File: src/rtl/pc_ra_unit.sv
// PC / return-address stage: fetch address, branch resolution,
// and a LIFO backup stack for nested call/return.
module pc_ra_unit #(
  parameter int               WIDTH    = 16,
  parameter int               DEPTH    = 8,
  parameter logic [WIDTH-1:0] RESET_PC = '0
) (
  input  logic                     clk,
  input  logic                     Reset,
  input  logic                     writePC,
  input  logic                     PCsrc,
  input  logic                     ImRPC,
  input  logic                     writeRA,
  input  logic                     cmpeq,
  input  logic                     cmpne,
  input  logic                     backup,
  input  logic                     restore,
  input  logic [11:0]              imm,
  input  logic [WIDTH-1:0]         cmp_a,
  input  logic [WIDTH-1:0]         cmp_b,
  output logic [WIDTH-1:0]         pc,
  output logic [WIDTH-1:0]         ra,
  output logic                     taken,
  output logic [$clog2(DEPTH):0]   depth,
  output logic                     overflow,
  output logic                     underflow
);

  localparam int AW = $clog2(DEPTH);
  localparam int DW = AW + 1;

  logic [WIDTH-1:0] r_pc;
  logic [WIDTH-1:0] r_ra;
  logic             r_taken;
  logic [DW-1:0]    r_depth;
  logic             r_ovf;
  logic             r_unf;
  logic [WIDTH-1:0] r_mem [DEPTH];

  logic [WIDTH-1:0] w_jt;
  logic [WIDTH-1:0] w_bt;
  logic [WIDTH-1:0] w_inc;
  logic             w_eq;
  logic             w_br;
  logic             w_push;
  logic             w_pop;
  logic             w_full;
  logic             w_empty;
  logic [AW-1:0]    w_wi;
  logic [AW-1:0]    w_ri;

  assign w_jt    = {r_pc[WIDTH-1:13], imm, 1'b0};
  assign w_bt    = r_pc + {{(WIDTH-9){imm[7]}}, imm[7:0], 1'b0};
  assign w_inc   = r_pc + WIDTH'(2);
  assign w_eq    = (cmp_a == cmp_b);
  assign w_br    = (cmpeq & w_eq) | (cmpne & ~w_eq);
  // simultaneous push and pop cancel out
  assign w_push  = backup & ~restore;
  assign w_pop   = restore & ~backup;
  assign w_full  = (r_depth == DW'(DEPTH));
  assign w_empty = (r_depth == '0);
  assign w_wi    = r_depth[AW-1:0];
  assign w_ri    = w_wi - AW'(1);

  always_ff @(posedge clk) begin
    if (Reset) begin
      r_pc    <= RESET_PC;
      r_ra    <= '0;
      r_taken <= 1'b0;
      r_depth <= '0;
      r_ovf   <= 1'b0;
      r_unf   <= 1'b0;
    end else begin
      r_taken <= 1'b0;
      if (writePC) begin
        if (PCsrc) begin
          r_pc <= r_ra;
        end else if (writeRA) begin
          r_ra <= r_pc;
          r_pc <= w_jt;
        end else if (ImRPC) begin
          r_pc <= w_jt;
        end else begin
          r_pc <= w_inc;
        end
      end else if (w_br) begin
        r_pc    <= w_bt;
        r_taken <= 1'b1;
      end
      if (w_push) begin
        if (!w_full) r_depth <= r_depth + DW'(1);
        else         r_ovf   <= 1'b1;
      end
      // pop is last so it takes the ra write over a call
      if (w_pop) begin
        if (!w_empty) begin
          r_ra    <= r_mem[w_ri];
          r_depth <= r_depth - DW'(1);
        end else begin
          r_unf <= 1'b1;
        end
      end
    end
  end

  always_ff @(posedge clk) begin
    if (!Reset && w_push && !w_full) r_mem[w_wi] <= r_ra;
  end

  assign pc        = r_pc;
  assign ra        = r_ra;
  assign taken     = r_taken;
  assign depth     = r_depth;
  assign overflow  = r_ovf;
  assign underflow = r_unf;

endmodule

File: config.mk
export PLATFORM = ihp-sg13g2
export DESIGN_NAME = pc_ra_unit
export DESIGN_NICKNAME = d
export VERILOG_FILES = /design/src/rtl/pc_ra_unit.sv
export SDC_FILE = /design/constraint.sdc
export NUM_CORES = 1
export LEC_CHECK = 0
export BUFFER_PORTS_ARGS = -buffer_cell sg13g2_buf_2
export CORE_ASPECT_RATIO = 1.1
export CORE_MARGIN = 22
export CORE_UTILIZATION = 60
export DETAILED_ROUTE_END_ITERATION = 10
export PLACE_DENSITY = 0.91
export SYNTH_ARGS = -nofsm -noshare
export SYNTH_HDL_FRONTEND = slang
export SYNTH_SLANG_ARGS = --single-unit
File: constraint.sdc
create_clock -name clk -period 4.2 [get_ports clk]
set_clock_uncertainty 0.15 [all_clocks]
set_input_delay 0.84 -clock clk [delete_from_list [all_inputs] [get_ports clk]]
set_output_delay 0.84 -clock clk [all_outputs]
set_load 0.02 [all_outputs]
==> results.cfg <==
[place]
gp_congestion = 0.535
place_ws_ns = 1.51
port_buffers = 92
dpl.hpwl_mm = 24.8

[global_route]
grt_pass1_vias = 7360
grt_pass1_wl_mm = 56.7
overflow = 0
antenna_found_initial = 0
grtUsageTotal_pct = 11.5
grt_max_degree = 17

[worst_setup_path]
path_common_cell = buf_1
slowest_delay_ns = 0.32
crit_fanout = 8
critPathSlowestCell = buf_1
r2r-start = depth[2]
start_kind = input pin
path_cells = buf_2 -> nand2b_1 -> nor3_1 -> nor2b_1 -> buf_1 -> buf_1 -> mux2_1
reg2regPathDepth = 6
critPathCaptureType = flip-flop
rrSetupSlack_ns = 2.05
r2r-end = r_mem[0][0]
path_class = input pin to flip-flop
path_buf_inv = 3
arrival_ns = 2.53
crit_family = simple AND/OR/NAND/NOR gates
critPathRequiredTime_ns = 4.30

[logic_synthesis]
synthMuxAreaShare_pct = 24.0
synth_compound_area_share_pct = 7.09
ys_seq_area_share_pct = 50.0
netlist_area_um2 = 16400
ys_types = 30
synthFlopType = dfrbpq_1
synth_seq_cells = 167
syn_inst = 808
synth_comb_area_leader = multiplexers
yosys.area_share.simple_pct = 9.68
synth_xor_area_share_pct = 4.17
ys_warn_count = 1
synth.avg_cell_area_um2 = 20.2

[min_path]
whs_path_depth = 2
hp-start = underflow
hold_end = underflow
min_path_type = flip-flop to flip-flop

[pwr]
peakVddDrop_mv = 2.01
leakage_uw = 0.594
pwr_density_cell_nw_per_um2 = 213

[floorplan]
rows = 45
die_w_um = 201
die_h_um = 217
initial_core_util_pct = 61.2
pin_count = 93
core_area_um2 = 26700
tap_cells = 0
die_area_um2 = 43700

[cts]
postCtsSetupBuffers = 0
cts_sinks = 167
cts_buffers = 49
clkTransAtPathRegs_ns = 0.03
cts-root-buf = buf_8
cts_buffer_depth = 3
htree_levels = 5
cts_resized = 0
clock_latency_ns = 0.37
hold_buffers = 0
cts_tree = done

[layout]
fin_nets = 1166
layout_common_cells = 167 x dfrbpq_1, 167 x tiehi, 149 x mux2_1
drive_above_1_share_pct = 12.8
num_antenna_cells = 0
area_delta_synth_final_pct = 21.1

[detailed_routing]
vias_per_cell = 6.74
dr.pass1.iters = 4
dr_wl_metal3_mm = 14.9
finalWirelength_mm = 38.0
wirelength_metal2_mm = 19.6
wire_per_inst_um = 34.0
top_layer = Metal5
num_vias = 7531
drc_errors = 0
ant_nets = 0
wl_metal4_mm = 3.44
drt_iter0_drc = 664

[timing]
finalCritPeriodShare_pct = 57.9
maxSlewHeadroom_pct = 64.6
fin_setup_tns_ns = 0
drv_slew = 0
setup_ws_ns = 1.77
grt_setup_unrepaired = false
setup_viol = 0
min_period_ns = 2.43
worstMarginPinSlew_ns = 0.888
drv_fanout = 1
hold_viol = 0
fmax_mhz = 411

[status]
outcome = complete, but fails checks
violations = fanout limit

[job]
max-cap-violations = 0
==> stage by stage <==
step / cells / hold WS, ns / utilization, % / instance area (µm²) / total power (µW)
CTS: 1117 / 0.148 / 74.1 / 19800 / 4190
detailed placement: 1061 / 0.130 / 68.4 / 18300 / 2530
global placement: 1061 / 0.125 / 68.4 / 18300 / 2520
floorplan: 974 / 0.149 / - / 17600 / 2460
global route: 1117 / 0.172 / 74.1 / 19800 / 4310
finish: 1117 / 0.152 / 74.1 / 19800 / 4210
==> worst max path at each step <==
stage                             end  startpoint  cells past startpoint  slack [ns]
after global routing      r_mem[7][7]     restore                      7        1.69
after CTS                 r_mem[7][7]     restore                      7        1.84
final                     r_mem[7][7]     restore                      7        1.77
after floorplan                pc[12]      imm[1]                     10        1.88
after detailed placement        pc[9]      imm[1]                     10        1.51
after global placement    r_mem[3][1]     restore                      5        1.53
==> state kept, by name (all words and copies together), names as in the netlist <==
register	count
ra	16
taken	1
overflow	1
pc	16
underflow	1
depth	4
r_mem	128
==> power by group <==
part           total, µW  switching (µW)  internal (µW)
clock network       1680             547           1130
registers           2220            24.1           2190
logic                311             164            146
total               4210             736           3470
==> synthesized netlist by cell type (18+ instances only) <==
cell type | n | area, µm²
dfrbpq_1 | 167 | 8180
mux2_1 | 149 | 2700
buf_1 | 75 | 544
nand2_1 | 69 | 501
a21oi_1 | 51 | 463
nor2_1 | 50 | 363
o21ai_1 | 38 | 345
mux4_1 | 32 | 1220
xor2_1 | 24 | 348
xnor2_1 | 23 | 334
a22oi_1 | 18 | 195
==> worst reg2reg max path, stage by stage, from the launching register on <==
cell and delay, ns:
dfrbpq_1 0.23, nor2_1 0.14, nand2b_1 0.13, or2_1 0.16, nor3_1 0.60, buf_1 0.39
mux2_1 0.23
==> metal layers <==
metal	GRT usage, %	up-vias
Metal4	1.08	11
Metal1	-	3467
Metal5	0	-
Metal2	30.8	3540
Metal3	15.9	513
==> kinds of logic (layout without fill, tap and decap cells) <==
kind of cell | after synthesis | after routing
and+or+nand+nor | 192 | 192
muxes | 181 | 181
DFF | 167 | 167
AOI/OAI and AO/OA | 118 | 118
buffers and inverters | 102 | 245
xor gates and xnor gates | 47 | 47
other | 1 | 167
==> area by class of cell <==
class,instances,area [µm²]
sequential,167,8180
multi-input combinational,538,7350
fill,956,6900
clock buffer,49,1500
timing repair buffer,174,1430
tie,167,1210
inverter,15,81.6
clock inverter,7,38.1
(Power assumes the default switching activity.)
